===== src/rtl/combinational_to_pkg.sv =====
// Shared constants for the one-hot ring next-state block.
// Holds the default ring size, the S0 code, and the error counter
// width and saturation value.
package combinational_to_pkg;

  // Default number of one-hot state bits (legal range 2..16).
  localparam int WIDTH_DEFAULT = 6;
  localparam int WIDTH_MAX     = 16;

  // S0 code at maximum width; callers truncate to their own WIDTH.
  localparam logic [WIDTH_MAX-1:0] S0_CODE = 16'h0001;

  // Saturating error counter.
  localparam int                  ERR_CNT_W   = 8;
  localparam logic [ERR_CNT_W-1:0] ERR_CNT_MAX = 8'd255;

endpackage


===== src/rtl/combinational_to_onehot_check.sv =====
// onehot_check: purely combinational legality check and ring advance.
// Ports: x (state code in), legal (popcount(x) == 1), rot (x rotated left by one).
// No state and no clock; the parent registers the results.
module onehot_check
  import combinational_to_pkg::*;
#(
  parameter int WIDTH = WIDTH_DEFAULT
) (
  input  logic [WIDTH-1:0] x,
  output logic             legal,
  output logic [WIDTH-1:0] rot
);

  // Five bits are enough to count up to 16 set bits.
  logic [4:0] ones;

  always_comb begin
    ones = 5'd0;
    for (int i = 0; i < WIDTH; i++) begin
      ones = ones + 5'(x[i]);
    end
    legal = (ones == 5'd1);
  end

  // Si -> S(i+1 mod WIDTH): the MSB wraps around into bit 0.
  assign rot = {x[WIDTH-2:0], x[WIDTH-1]};

endmodule


===== src/rtl/combinational_to.sv =====
// combinational_to: registered next-state of a WIDTH-state one-hot ring.
// Ports: clk, rst (async, active-high), en (hold when low), X (current code),
//        Y (registered next code), err (last sample illegal), err_cnt (saturating count).
module combinational_to
  import combinational_to_pkg::*;
#(
  parameter int WIDTH = WIDTH_DEFAULT
) (
  input  logic                 clk,
  input  logic                 rst,
  input  logic                 en,
  input  logic [WIDTH-1:0]     X,
  output logic [WIDTH-1:0]     Y,
  output logic                 err,
  output logic [ERR_CNT_W-1:0] err_cnt
);

  localparam logic [WIDTH-1:0] S0 = WIDTH'(S0_CODE);

  logic             legal;
  logic [WIDTH-1:0] rot;

  onehot_check #(.WIDTH(WIDTH)) u_onehot_check (
    .x     (X),
    .legal (legal),
    .rot   (rot)
  );

  logic [WIDTH-1:0]     y_d,       y_q;
  logic                 err_d,     err_q;
  logic [ERR_CNT_W-1:0] err_cnt_d, err_cnt_q;

  always_comb begin
    y_d       = y_q;
    err_d     = err_q;
    err_cnt_d = err_cnt_q;
    if (en) begin
      // Illegal codes recover the ring to S0 rather than propagating garbage.
      y_d   = legal ? rot : S0;
      err_d = ~legal;
      if (!legal && (err_cnt_q != ERR_CNT_MAX)) begin
        err_cnt_d = err_cnt_q + 1'b1;
      end
    end
  end

  always_ff @(posedge clk or posedge rst) begin
    if (rst) begin
      y_q       <= S0;
      err_q     <= 1'b0;
      err_cnt_q <= '0;
    end else begin
      y_q       <= y_d;
      err_q     <= err_d;
      err_cnt_q <= err_cnt_d;
    end
  end

  // Outputs come straight from flops: no combinational path from X.
  assign Y       = y_q;
  assign err     = err_q;
  assign err_cnt = err_cnt_q;

endmodule


===== config.mk =====
export PLATFORM = asap7
export DESIGN_NAME = combinational_to
export DESIGN_NICKNAME = d
export VERILOG_FILES = /design/src/rtl/combinational_to_pkg.sv /design/src/rtl/combinational_to_onehot_check.sv /design/src/rtl/combinational_to.sv
export SDC_FILE = /design/constraint.sdc
export NUM_CORES = 1
export LEC_CHECK = 0
export ABC_AREA = 1
export CORE_ASPECT_RATIO = 0.5
export CORE_MARGIN = 1
export CORE_UTILIZATION = 25
export CORNER = BC
export CTS_CLUSTER_DIAMETER = 30
export DETAILED_ROUTE_END_ITERATION = 8
export DONT_BUFFER_PORTS = 1
export SYNTH_ARGS = -nofsm -noshare
export SYNTH_HDL_FRONTEND = slang
export SYNTH_HIERARCHICAL = 1
export SYNTH_MINIMUM_KEEP_SIZE = 0
export SYNTH_SLANG_ARGS = --single-unit

===== constraint.sdc =====
# times in ps, capacitances in fF
create_clock -name clk -period 200 [get_ports clk]
set_input_delay 30 -clock clk [delete_from_list [all_inputs] [get_ports clk]]
set_output_delay 30 -clock clk [all_outputs]
set_load 1 [all_outputs]

**Yosys cells after proc, flatten, opt, wreduce, memory -nomap -nowiden**

Cells that the tools add are included.

- $add $sub $neg: 6
- Equality and inequality tests: 2
- Multiplexer cells: 1
- Bitwise logic cells: 1
- Reductions and logical operators: 3

Operators with widths:

| operator | count |
|---|---|
| $add 5x1->5 | 4 |
| $add 8x1->8 const B | 1 |
| $ne 8x8->1 const B | 1 |
| $mux 6 | 1 |
| $eq 5x1->1 const B | 1 |
| $add 1x1->2 | 1 |
| $reduce_and 2->1 | 1 |
| $logic_and 1x1->1 | 1 |
| $logic_not 1->1 | 1 |
| $not 1->1 | 1 |

- Bits in registers: 15
- Input bits: 9
- Output and inout port bits: 15

**Logic depth before layout (Yosys ltp)**

Gate-level depths: netlist of run 1.

- Depth in word-level cells: 9
- Gate-level depth with buffers: 11

**Modules after synthesis**

The synthesis of run 1 kept the hierarchy.

Modules (own cells, without submodules):

| module | instances | cells each | area an instance (sq um) | sequential area each (sq um) |
|---|---|---|---|---|
| combinational_to | 1 | 75 | 11.751 | 5.686 |
| onehot_check | 1 | 17 | 1.750 | 0.000 |

**Worst setup path before layout of run 1**

Ideal clock, no wire load.

- Path type: in2reg
- Start point: in X[0]
- End point: reg err_cnt_q[1] (netlist: err_cnt[1])
- Library setup time: 15.1 ps
- Arrival time: 179.9 ps
- Slack: 5.0 ps
- Cell stages on the path: 9
- Buffers on the path: 1
- Path through: FAx1 INVx3 NOR2x2 OAI21x1 NOR2x2 NOR2x2 OAI21x1 BUFx12f OAI21x1

- Word-level cells in the longest chain between the ends: 9

Ends and longest elaborated chain:

| element | RTL line | RTL |
|---|---|---|
| from (decl) | combinational_to.sv:12 | `input logic [WIDTH-1:0] X,` |
| $add 1x1->2 | combinational_to_onehot_check.sv:20 | `ones = ones + 5'(x[i]);` |
| $add 5x1->5 (4 in a row) | combinational_to_onehot_check.sv:20 |  |
| $eq 5x1->1 | combinational_to_onehot_check.sv:22 | `legal = (ones == 5'd1);` |
| net legal | combinational_to.sv:20 | `logic legal;` |
| $logic_not 1->1 | combinational_to.sv:41 | `if (!legal && (err_cnt_q != ERR_CNT_MAX)) begin` |
| $logic_and 1x1->1 | combinational_to.sv:41 |  |
| $reduce_and 2->1 (no source line) | -- |  |
| to (signal assigned) | combinational_to.sv:55 | `err_cnt_q <= err_cnt_d;` |
| to (decl) | combinational_to.sv:31 | `logic [ERR_CNT_W-1:0] err_cnt_d, err_cnt_q;` |

The timed path passes the listed nets, and every way through them passes these cells.
A chain may end at the register's enable or synchronous reset.

**Worst setup path in the final report of run 1**

- Start point: in X[0]
- End point: reg err_cnt_q[5] (netlist: err_cnt[5])

The elaborated chain is that of the path after synthesis.

==> results.sh, run 1 <==
export IMPL_die_area_um2=89.2
export IMPL_tightest_slew_ps=47.9
export IMPL_n_fill_cell=234
export IMPL_slew_headroom_pct=85.0
export IMPL_endpoint="err_cnt[5]"
export IMPL_hold_viol_final=0
export IMPL_vias_per_cell=5.18
export IMPL_yosys_warnings=33
export IMPL_cts_clk_slew_worst_paths_ps=18
export IMPL_post_route_period_util_pct=86.3
export IMPL_yosysSeqAreaShare_pct=42.1
export IMPL_drt_total_wl_um=206
export IMPL_gp_congestion=0.509
export IMPL_cts_buffer_depth=2
export IMPL_p_leak_uw=0.00731
export IMPL_grt_setup_unrepaired="false"
export IMPL_ctsHoldBuffers=7
export IMPL_grt_usage_pct=3.06
export IMPL_synthCells=92
export IMPL_cts_setup_buffers=0
export IMPL_ioPinCount=24
export IMPL_initial_core_util_pct=26.9
export IMPL_grt_max_degree=16
export IMPL_timing_fmax_mhz=5790
export IMPL_worst_setup_path_start_kind="input pin"
export IMPL_end_kind="flip-flop"
export IMPL_finalNonFillerCells=150
export IMPL_cts_root_buf="BUFx2"
export IMPL_grt_pass1_vias=795
export IMPL_cts_inserted_buffers=3
export IMPL_wire_per_inst_um=1.37
export IMPL_drt_pass1_iter_count=3
export IMPL_clk_latency_ps=32
export IMPL_finalSetupViolCount=0
export IMPL_crit_path_max_fanout=8
export IMPL_power_share_clock_pct=16.3
export IMPL_ff2ff_path_depth=6
export IMPL_synth_top_area_share_pct=42.1
export IMPL_crit_required_ps=219
export IMPL_post_route_drc_count=0
export IMPL_cts_resized=0
export IMPL_rr_endpoint="err_cnt[6]"
export IMPL_dieHeight_um=7.20
export IMPL_antennaDiodeCount=0
export IMPL_hold_start="en"
export IMPL_cp_startpoint="X[0]"
export IMPL_cts_sinks=15
export IMPL_grt_pass1_wl_um=347
export IMPL_fin_area_um2=15.7
export IMPL_rows=18
export IMPL_core_um2=50.1
export IMPL_cts_tree="built"
export IMPL_drive_gt1_share_pct=32.5
export IMPL_synthToLayoutAreaGrowth_pct=16.1
export IMPL_crit_arrival_ps=192
export IMPL_dp_cells=139
export IMPL_seqPwrFrac_pct=39.2
export IMPL_grt_overflow_total=0
export IMPL_yosysUniqueCellTypes=23
export IMPL_swShare_pct=40.8
export IMPL_regToRegStartpoint="err_cnt[0]"
export IMPL_yosys_area_top_type="DFFASRHQNx1"
export IMPL_netlist_top_cells_count="16 x INVx1, 15 x DFFASRHQNx1, 8 x OAI21x1"
export IMPL_syn_avg_cell_area_um2=0.147
export IMPL_yosys_top_cells_area="DFFASRHQNx1 42%, OAI21x1 6.9%, XOR2x2 5.9%"
export IMPL_maxCapViolCount=0
export IMPL_vias=777
export IMPL_ys_seq_elements=15
export IMPL_synthArstFlopShare_pct=100
export IMPL_pwr_share_comb_pct=44.5
export IMPL_whs_ps=2.90
export IMPL_dieWidth_um=12.4
export IMPL_drt_iter0_markers=7
export IMPL_power_per_cell_area_nw_per_um2=24300
export IMPL_synth_ff_type="DFFASRHQNx1"
export IMPL_ir_worst_vdd_v=0.00378
export IMPL_min_period_ps=173
export IMPL_portBuffers=0
export IMPL_syn_area_um2=13.5
export IMPL_final_net_count=125
export IMPL_drv_slew=0
export IMPL_hpwl_um=170
export IMPL_status="completed"
export IMPL_critical_path_class="in -> reg"
export IMPL_p_int_uw=226
export IMPL_placed_cell_area_um2=14.9
export IMPL_htree_num_levels=1
export IMPL_yosys_cell_count_top_type="INVx1"
export IMPL_hold_path_class="in -> reg"
export IMPL_ant_nets=0
export IMPL_switchingPower_uw=156
export IMPL_skew_ps=3.05
export IMPL_r2r_slack_ps=40
[registers in the layout, summed over array words and instances, names as in the netlist]
signal,count
err_cnt,8
err,1
Y,6
[cells by family after synthesis]
logic type | after synthesis | synth area share (%)
buf+inv | 28 | 12.6
simple gates | 23 | 19.8
compound gates | 17 | 15.2
flops | 15 | 42.1
xor+xnor | 7 | 8.42
fa+ha+maj | 1 | 1.51
other cells | 1 | 0.324
[layout make-up]
cell class / count / area (um2) / area share [%]
Clock buffer: 4 / 0.292 / 1.86
Tie cell: 15 / 0.656 / 4.19
Inverter: 21 / 1.01 / 6.42
Timing Repair Buffer: 11 / 0.919 / 5.86
Sequential cell: 15 / 5.69 / 36.3
Multi-Input combinational cell: 48 / 6.07 / 38.7
Tap cell: 36 / 1.05 / 6.70
[power groups by stage]
| stage | registers, uW | clock network, uW | logic (uW) |
|---|---|---|---|
| floorplan | 150 | 0 | 159 |
| global placement | 152 | 0 | 167 |
| detailed placement | 153 | 0 | 169 |
| CTS | 150 | 64.2 | 172 |
| global route | 151 | 66.9 | 178 |
| finish | 149 | 62.4 | 170 |
[worst max-delay path, stage by stage]
cell and delay, ps:
FAx1 43, INVx3 14, NOR2x2 11, INVx2 8
NOR2x2 9, NOR2x2 10, NOR2x2 12, OAI21x1 13
BUFx6f 22, NAND2x1 10, OAI21x1 6
[how the worst min path moves through the flow]
stage            to  cells past startpoint
2_1_floorplan  Y[0]                      2
3_3_place_gp   Y[0]                      2
3_5_place_dp   Y[0]                      2
4_1_cts        Y[0]                      2
5_1_grt        Y[0]                      2
6_report       Y[0]                      2
[per-layer routing]
layer | track usage (%) | vias up | wire length, um
M5 | 1.33 | 0 | 16
M1 | - | 298 | -
M7 | 0 | - | 0
M6 | 0 | 0 | 0
M4 | 1.86 | 17 | 21
M2 | 5.81 | 428 | 71
M3 | 6.07 | 34 | 96
[metrics by stage]
stage | util, % | TNS [ps] | total power, uW | worst slack, ps
after detailed placement | 29.7 | -16.8 | 322 | -5.45
after CTS | 31.3 | 0 | 386 | 28.3
after floorplan | - | 0 | 309 | 5.04
final | 31.3 | 0 | 382 | 27.4
after global placement | 29.7 | -2.86 | 319 | -2.57
after global routing | 31.3 | 0 | 396 | 20.4
[cells in the final DEF, fill, tap and decap left out, types with 2 or more instances in the layout]
cell / n
BUFx2: 11
NOR2x1: 6
AOI21x1: 2
NAND2x1: 4
BUFx3: 3
INVx1: 16
INVx2: 4
OAI21x1: 8
NAND2x2: 5
NOR2x2: 5
AO22x1: 5
DFFASRHQNx1: 15
TIEHIx1: 15
XOR2x2: 5
Power figures use the tool's default switching activity.
==> run 2: changes to the inputs <==
--- a/config.mk
+++ b/config.mk
@@ -6,13 +6,13 @@
 export NUM_CORES = 1
 export LEC_CHECK = 0
 export ABC_AREA = 1
+export BUFFER_PORTS_ARGS = -buffer_cell BUFx2_ASAP7_75t_R
 export CORE_ASPECT_RATIO = 0.5
 export CORE_MARGIN = 1
 export CORE_UTILIZATION = 25
 export CORNER = BC
 export CTS_CLUSTER_DIAMETER = 30
 export DETAILED_ROUTE_END_ITERATION = 8
-export DONT_BUFFER_PORTS = 1
 export SYNTH_ARGS = -nofsm -noshare
 export SYNTH_HDL_FRONTEND = slang
 export SYNTH_HIERARCHICAL = 1
==> run 2 against run 1 <==
  * Critical path depth is 1 lower
  * Non-clock buffer count is 17 higher
  * Clock-buffer cell count stayed put
  * Final cell count is 11% higher
  * Sequential share of layout area is 2.8 points lower
  * Worst setup slack worse by 11 ps
  * Maximum frequency is 5.9% lower
  * Wire length is 2.4% higher
  * Cell area is 8.4% higher
  * Critical path type unchanged
  * Highest routed layer unchanged
==> results.sh, run 2 (synthesized netlist as in run 1, its figures left out) <==
export IMPL_status="completed"
export IMPL_cts_buffer_depth=2
export IMPL_m4_usage_pct=1.09
export IMPL_drt_total_wl_um=211
export IMPL_crit_path_max_fanout=6
export IMPL_m3_usage_pct=6.03
export IMPL_grt_pass1_wl_um=362
export IMPL_end_kind="flip-flop"
export IMPL_initial_core_util_pct=26.9
export IMPL_placed_cell_area_um2=16.7
export IMPL_crit_slowest_cell="FAx1"
export IMPL_drt_iter0_markers=6
export IMPL_skew_ps=2.41
export IMPL_dieWidth_um=12.4
export IMPL_antennaDiodeCount=0
export IMPL_ant_nets=0
export IMPL_vias=839
export IMPL_ctsHoldBuffers=0
export IMPL_gp_congestion=0.482
export IMPL_final_net_count=142
export IMPL_ioPinCount=24
export IMPL_portBuffers=23
export IMPL_core_um2=50.1
export IMPL_htree_num_levels=1
export IMPL_cts_inserted_buffers=3
export IMPL_n_fill_cell=251
export IMPL_seqPwrFrac_pct=36.1
export IMPL_finalSetupViolCount=0
export IMPL_die_area_um2=89.2
export IMPL_pwr_share_comb_pct=48.6
export IMPL_grt_usage_pct=3.15
export IMPL_utilization_pct=33.9
export IMPL_cts_tree="built"
export IMPL_p_leak_uw=0.00841
export IMPL_power_share_clock_pct=15.3
export IMPL_drv_slew=0
export IMPL_worstPathCellList="BUFx2 -> FAx1 -> INVx3 -> NOR2x2 -> OAI21x1 -> NOR2x2 -> NOR2x2 -> OAI21x1 -> BUFx6f -> OAI21x1"
export IMPL_crit_arrival_ps=201
export IMPL_cpPeakStageDelay_ps=45
export IMPL_wire_per_inst_um=1.26
export IMPL_final_common_cell="BUFx2"
export IMPL_synthToLayoutAreaGrowth_pct=25.8
export IMPL_grt_pass1_vias=852
export IMPL_tightest_slew_ps=93.3
export IMPL_largest_reg_flops=8
export IMPL_p_int_uw=247
export IMPL_fin_area_um2=17.0
export IMPL_m2_usage_pct=6.47
export IMPL_drt_pass1_iter_count=2
export IMPL_rows=18
export IMPL_cts_resized=0
export IMPL_cts_sinks=15
export IMPL_hold_viol_final=0
export IMPL_ir_worst_vdd_v=0.00458
export IMPL_grt_max_degree=16
export IMPL_slew_headroom_pct=70.8
export IMPL_cts_setup_buffers=0
export IMPL_swShare_pct=39.8
export IMPL_critical_path_class="in -> reg"
export IMPL_power_per_cell_area_nw_per_um2=24200
export IMPL_post_route_drc_count=0
export IMPL_cts_root_buf="BUFx2"
export IMPL_hold_path_class="in -> reg"
export IMPL_grt_overflow_total=0
export IMPL_worst_setup_path_start_kind="input pin"
export IMPL_maxCapViolCount=0
export IMPL_busiest_layer="M2"
export IMPL_min_period_ps=183
export IMPL_crit_required_ps=218
export IMPL_grt_setup_unrepaired="false"
export IMPL_cts_clk_slew_worst_paths_ps=19
export IMPL_switchingPower_uw=164
export IMPL_vias_per_cell=5.02
export IMPL_mostFrequentLayoutCells="27 x BUFx2, 16 x INVx1, 15 x DFFASRHQNx1, 15 x TIEHIx1, 8 x OAI21x1"
export IMPL_post_route_period_util_pct=91.7
export IMPL_clk_latency_ps=32
export IMPL_drive_gt1_share_pct=41.2
export IMPL_dieHeight_um=7.20
export IMPL_timing_fmax_mhz=5450
export IMPL_hpwl_um=177
[run 2: cell types whose count changed in the layout (fill, tap and decap cells not counted)]
cell    previous run  this run
BUFx2             11        27
BUFx6f             1         2
[run 2: stage by stage]
stage | setup slack (ps) | cells | hold WS [ps] | setup TNS [ps] | total power (uW)
after floorplan | 5.04 | 106 | 35.8 | 0 | 309
after global placement | -15.3 | 163 | 40.8 | -105 | 353
after detailed placement | -16.9 | 163 | 41.4 | -115 | 354
after CTS | 16.8 | 167 | 10.7 | 0 | 416
after global routing | 10.8 | 167 | 10.2 | 0 | 428
final | 16.6 | 167 | 11.2 | 0 | 411
[run 2: final timing paths]
kind,startpoint,to,slack [ps],cells past startpoint
setup / recovery,X[0],err_cnt[1],17,10
hold / removal,X[3],Y[4],11,2
setup reg to reg,err_cnt[0],err_cnt[6],38,6
hold reg to reg,Y[0],Y[0],42,1
max in group asynchronous,rst,Y[0],143,2
min in group asynchronous,rst,err_cnt[5],17,2
[run 2: layout make-up]
cell class | instances | area [um2] | share of cell area [%]
multi-input combinational | 48 | 6.07 | 35.7
sequential | 15 | 5.69 | 33.5
timing repair buffer | 28 | 2.23 | 13.1
tap | 36 | 1.05 | 6.18
inverter | 21 | 1.01 | 5.92
tie | 15 | 0.656 | 3.86
clock buffer | 4 | 0.292 | 1.72
[run 2: power by group through the flow]
stage | logic, uW | clock network, uW | registers (uW)
2_1_floorplan | 159 | 0 | 150
3_3_place_gp | 201 | 0 | 152
3_5_place_dp | 202 | 0 | 152
4_1_cts | 203 | 64.0 | 149
5_1_grt | 209 | 67.5 | 151
6_report | 200 | 62.8 | 148
[run 2: layer usage]
metal  vias to the layer above  wire length (um)
M7                           -                 0
M4                          18                13
M1                         331                 -
M2                         459                83
M3                          31                98
M5                           0                15
M6                           0                 0
[run 2: worst max-delay path: cells and delay by family]
family / cells / cell delay (ps)
compound gates: 3 / 43
buf+inv: 3 / 50
fa+ha+maj: 1 / 45
simple gates: 3 / 31
==> run 3: changes to the inputs <==
--- a/config.mk
+++ b/config.mk
@@ -5,7 +5,6 @@
 export SDC_FILE = /design/constraint.sdc
 export NUM_CORES = 1
 export LEC_CHECK = 0
-export ABC_AREA = 1
 export BUFFER_PORTS_ARGS = -buffer_cell BUFx2_ASAP7_75t_R
 export CORE_ASPECT_RATIO = 0.5
 export CORE_MARGIN = 1
==> constraint.sdc (replaced) <==
# times in ps, capacitances in fF
create_clock -name clk -period 175 [get_ports clk]
set_input_delay 26.25 -clock clk [delete_from_list [all_inputs] [get_ports clk]]
set_output_delay 26.25 -clock clk [all_outputs]
set_load 1 [all_outputs]
==> run 3 against run 2 <==
  * The flow now finishes with violations (negative setup slack)
  * Wire length rose by 2.8%
  * Critical endpoint is now err_cnt[4]
  * Non-clock buffer count rose by 7
  * Largest cell class is now flip-flops and latches
  * Cell area decreased by 4.3%
==> results.sh, run 3 <==
export IMPL_largest_reg_flops=8
export IMPL_min_period_ps=181
export IMPL_drt_total_wl_um=217
export IMPL_synthArstFlopShare_pct=100
export IMPL_cts_clk_slew_worst_paths_ps=21
export IMPL_fin_area_um2=16.3
export IMPL_cts_inserted_buffers=3
export IMPL_drive_gt1_share_pct=38.0
export IMPL_placed_cell_area_um2=15.4
export IMPL_crit_path_max_fanout=4
export IMPL_grt_pass1_wl_um=349
export IMPL_post_route_period_util_pct=103
export IMPL_initial_core_util_pct=26.4
export IMPL_switchingPower_uw=186
export IMPL_pwr_share_comb_pct=46.1
export IMPL_hpwl_um=181
export IMPL_critical_path_class="in -> reg"
export IMPL_grt_overflow_total=0
export IMPL_violations="negative setup slack"
export IMPL_power_per_cell_area_nw_per_um2=34300
export IMPL_core_um2=43.9
export IMPL_crit_arrival_ps=200
export IMPL_hold_start="X[0]"
export IMPL_r2r_slack_ps=15
export IMPL_tightest_slew_ps=94.7
export IMPL_crit_required_ps=194
export IMPL_swShare_pct=33.4
export IMPL_drt_iter0_markers=1
export IMPL_cts_sinks=15
export IMPL_rr_endpoint="err_cnt[0]"
export IMPL_n_fill_cell=222
export IMPL_tns_ps=-11.1
export IMPL_cts_buffer_depth=2
export IMPL_htree_num_levels=1
export IMPL_cts_root_buf="BUFx2"
export IMPL_netlist_top_cells_count="19 x INVx1, 15 x DFFASRHQNx1, 6 x BUFx2, 6 x OR3x1, 4 x AO22x1"
export IMPL_worst_setup_path_start_kind="input pin"
export IMPL_slew_headroom_pct=70.4
export IMPL_portBuffers=23
export IMPL_antennaDiodeCount=0
export IMPL_final_common_cell="BUFx2"
export IMPL_post_route_drc_count=0
export IMPL_grt_setup_unrepaired="true"
export IMPL_mostFrequentLayoutCells="23 x BUFx2, 19 x INVx1, 15 x DFFASRHQNx1, 15 x TIEHIx1, 12 x BUFx3"
export IMPL_yosys_area_top_type="DFFASRHQNx1"
export IMPL_pre_cts_slack_ps=-46.9
export IMPL_drt_pass1_iter_count=3
export IMPL_hold_viol_final=0
export IMPL_ctsHoldBuffers=0
export IMPL_p_leak_uw=0.00843
export IMPL_finalSetupViolCount=3
export IMPL_end_kind="flip-flop"
export IMPL_vias_per_cell=5.06
export IMPL_fin_ws_ps=-6.02
export IMPL_vias=824
export IMPL_dieHeight_um=6.81
export IMPL_final_net_count=140
export IMPL_yosys_warnings=33
export IMPL_yosys_cell_count_top_type="INVx1"
export IMPL_yosysSeqAreaShare_pct=49.1
export IMPL_clk_latency_ps=32
export IMPL_wire_per_inst_um=1.33
export IMPL_gp_congestion=0.492
export IMPL_synthCells=82
export IMPL_rows=17
export IMPL_ys_seq_elements=15
export IMPL_ir_worst_vdd_v=0.00577
export IMPL_cts_tree="built"
export IMPL_ff2ff_path_depth=4
export IMPL_syn_area_um2=11.6
export IMPL_seqPwrFrac_pct=35.2
export IMPL_grt_pass1_vias=797
export IMPL_skew_ps=2.60
export IMPL_dieWidth_um=11.6
export IMPL_synthToLayoutAreaGrowth_pct=40.4
export IMPL_yosysUniqueCellTypes=24
export IMPL_synth_ff_type="DFFASRHQNx1"
export IMPL_status="finished, violations left"
export IMPL_drv_slew=0
export IMPL_grt_max_degree=16
export IMPL_grt_usage_pct=3.64
export IMPL_regToRegStartpoint="err_cnt[5]"
export IMPL_power_share_clock_pct=18.6
export IMPL_hold_path_class="in -> reg"
export IMPL_yosys_top_cells_area="DFFASRHQNx1 49%, INVx1 7.2%, AO22x1 4.5%"
export IMPL_endpoint="err_cnt[4]"
export IMPL_power_uw=558
export IMPL_die_area_um2=79.2
export IMPL_maxCapViolCount=0
export IMPL_cp_startpoint="X[1]"
export IMPL_timing_fmax_mhz=5520
export IMPL_syn_avg_cell_area_um2=0.141
export IMPL_ant_nets=0
export IMPL_synth_top_area_share_pct=49.1
export IMPL_ioPinCount=24
export IMPL_p_int_uw=372
## run 3: cell count changes in the layout (fill, tap and decap cells not counted), sizes merged, moves of 3 or more
cell / delta
XOR2: -5
OR3: +6
NAND2: -7
OR2: +3
BUF: +7
OAI21: -8
NOR2: -8
## run 3: critical path, stage by stage
cell and delay (ps):
BUFx6f 10, FAx1 27, BUFx3 18, OR2x2 14
AOI211x1 12, OA21x2 22, OR5x1 32, OR3x1 27
XNOR2x1 10
## run 3: repair_timing
item	in CTS	in global routing
pin swaps	5	4
resized for setup	10	0
setup endpoints to repair	4	4
setup buffers	1	0
## run 3: cells by family (layout without fill, tap and decap cells)
logic type | Yosys count | count (layout) | share of synthesized area [%]
and+or+nand+nor | 21 | 21 | 16.2
xor gates and xnor gates | 4 | 4 | 5.92
adders and majority gates | 1 | 1 | 1.76
DFF | 15 | 15 | 49.1
AOI/OAI and AO/OA | 14 | 14 | 15.1
buffers and inverters | 26 | 59 | 11.5
other | 1 | 15 | 0.378
## run 3: per-stage QoR
stage,std cells,utilization (%),hold WS [ps]
2_1_floorplan,96,-,32.1
3_3_place_gp,158,35.1,38.7
3_5_place_dp,158,35.1,39.2
4_1_cts,163,37.1,2.42
5_1_grt,163,37.1,1.26
6_report,163,37.1,3.24
## run 3: layout make-up
class                           count  area [um2]  share of cell area, %
Clock buffer                        4       0.452                   2.78
Inverter                           20       0.889                   5.47
Multi-Input combinational cell     40        4.52                   27.8
Sequential cell                    15        5.69                   35.0
Tap cell                           34       0.991                   6.10
Tie cell                           15       0.656                   4.04
Timing Repair Buffer               35        3.06                   18.8
## run 3: power by group through the flow
| stage | registers, uW | logic, uW | clock network [uW] |
|---|---|---|---|
| floorplan | 213 | 142 | 0 |
| global placement | 200 | 253 | 0 |
| detailed placement | 200 | 254 | 0 |
| CTS | 197 | 260 | 107 |
| global route | 199 | 271 | 110 |
| finish | 197 | 257 | 104 |
## run 3: worst min-delay path by stage
stage                      end  slack [ps]  cells after the start
after floorplan           Y[0]          32                      2
after global placement    Y[0]          39                      1
after detailed placement  Y[0]          39                      1
after CTS                 Y[1]           2                      2
after global routing      Y[1]           1                      2
final                     Y[1]           3                      2
## run 3: per-layer routing
metal / track usage (%) / vias up / wire (um)
M1: - / 328 / -
M2: 6.98 / 440 / 79
M3: 6.93 / 36 / 102
M4: 1.96 / 20 / 14
M5: 2.20 / 0 / 20
M6: 0 / 0 / 0
M7: 0 / - / 0
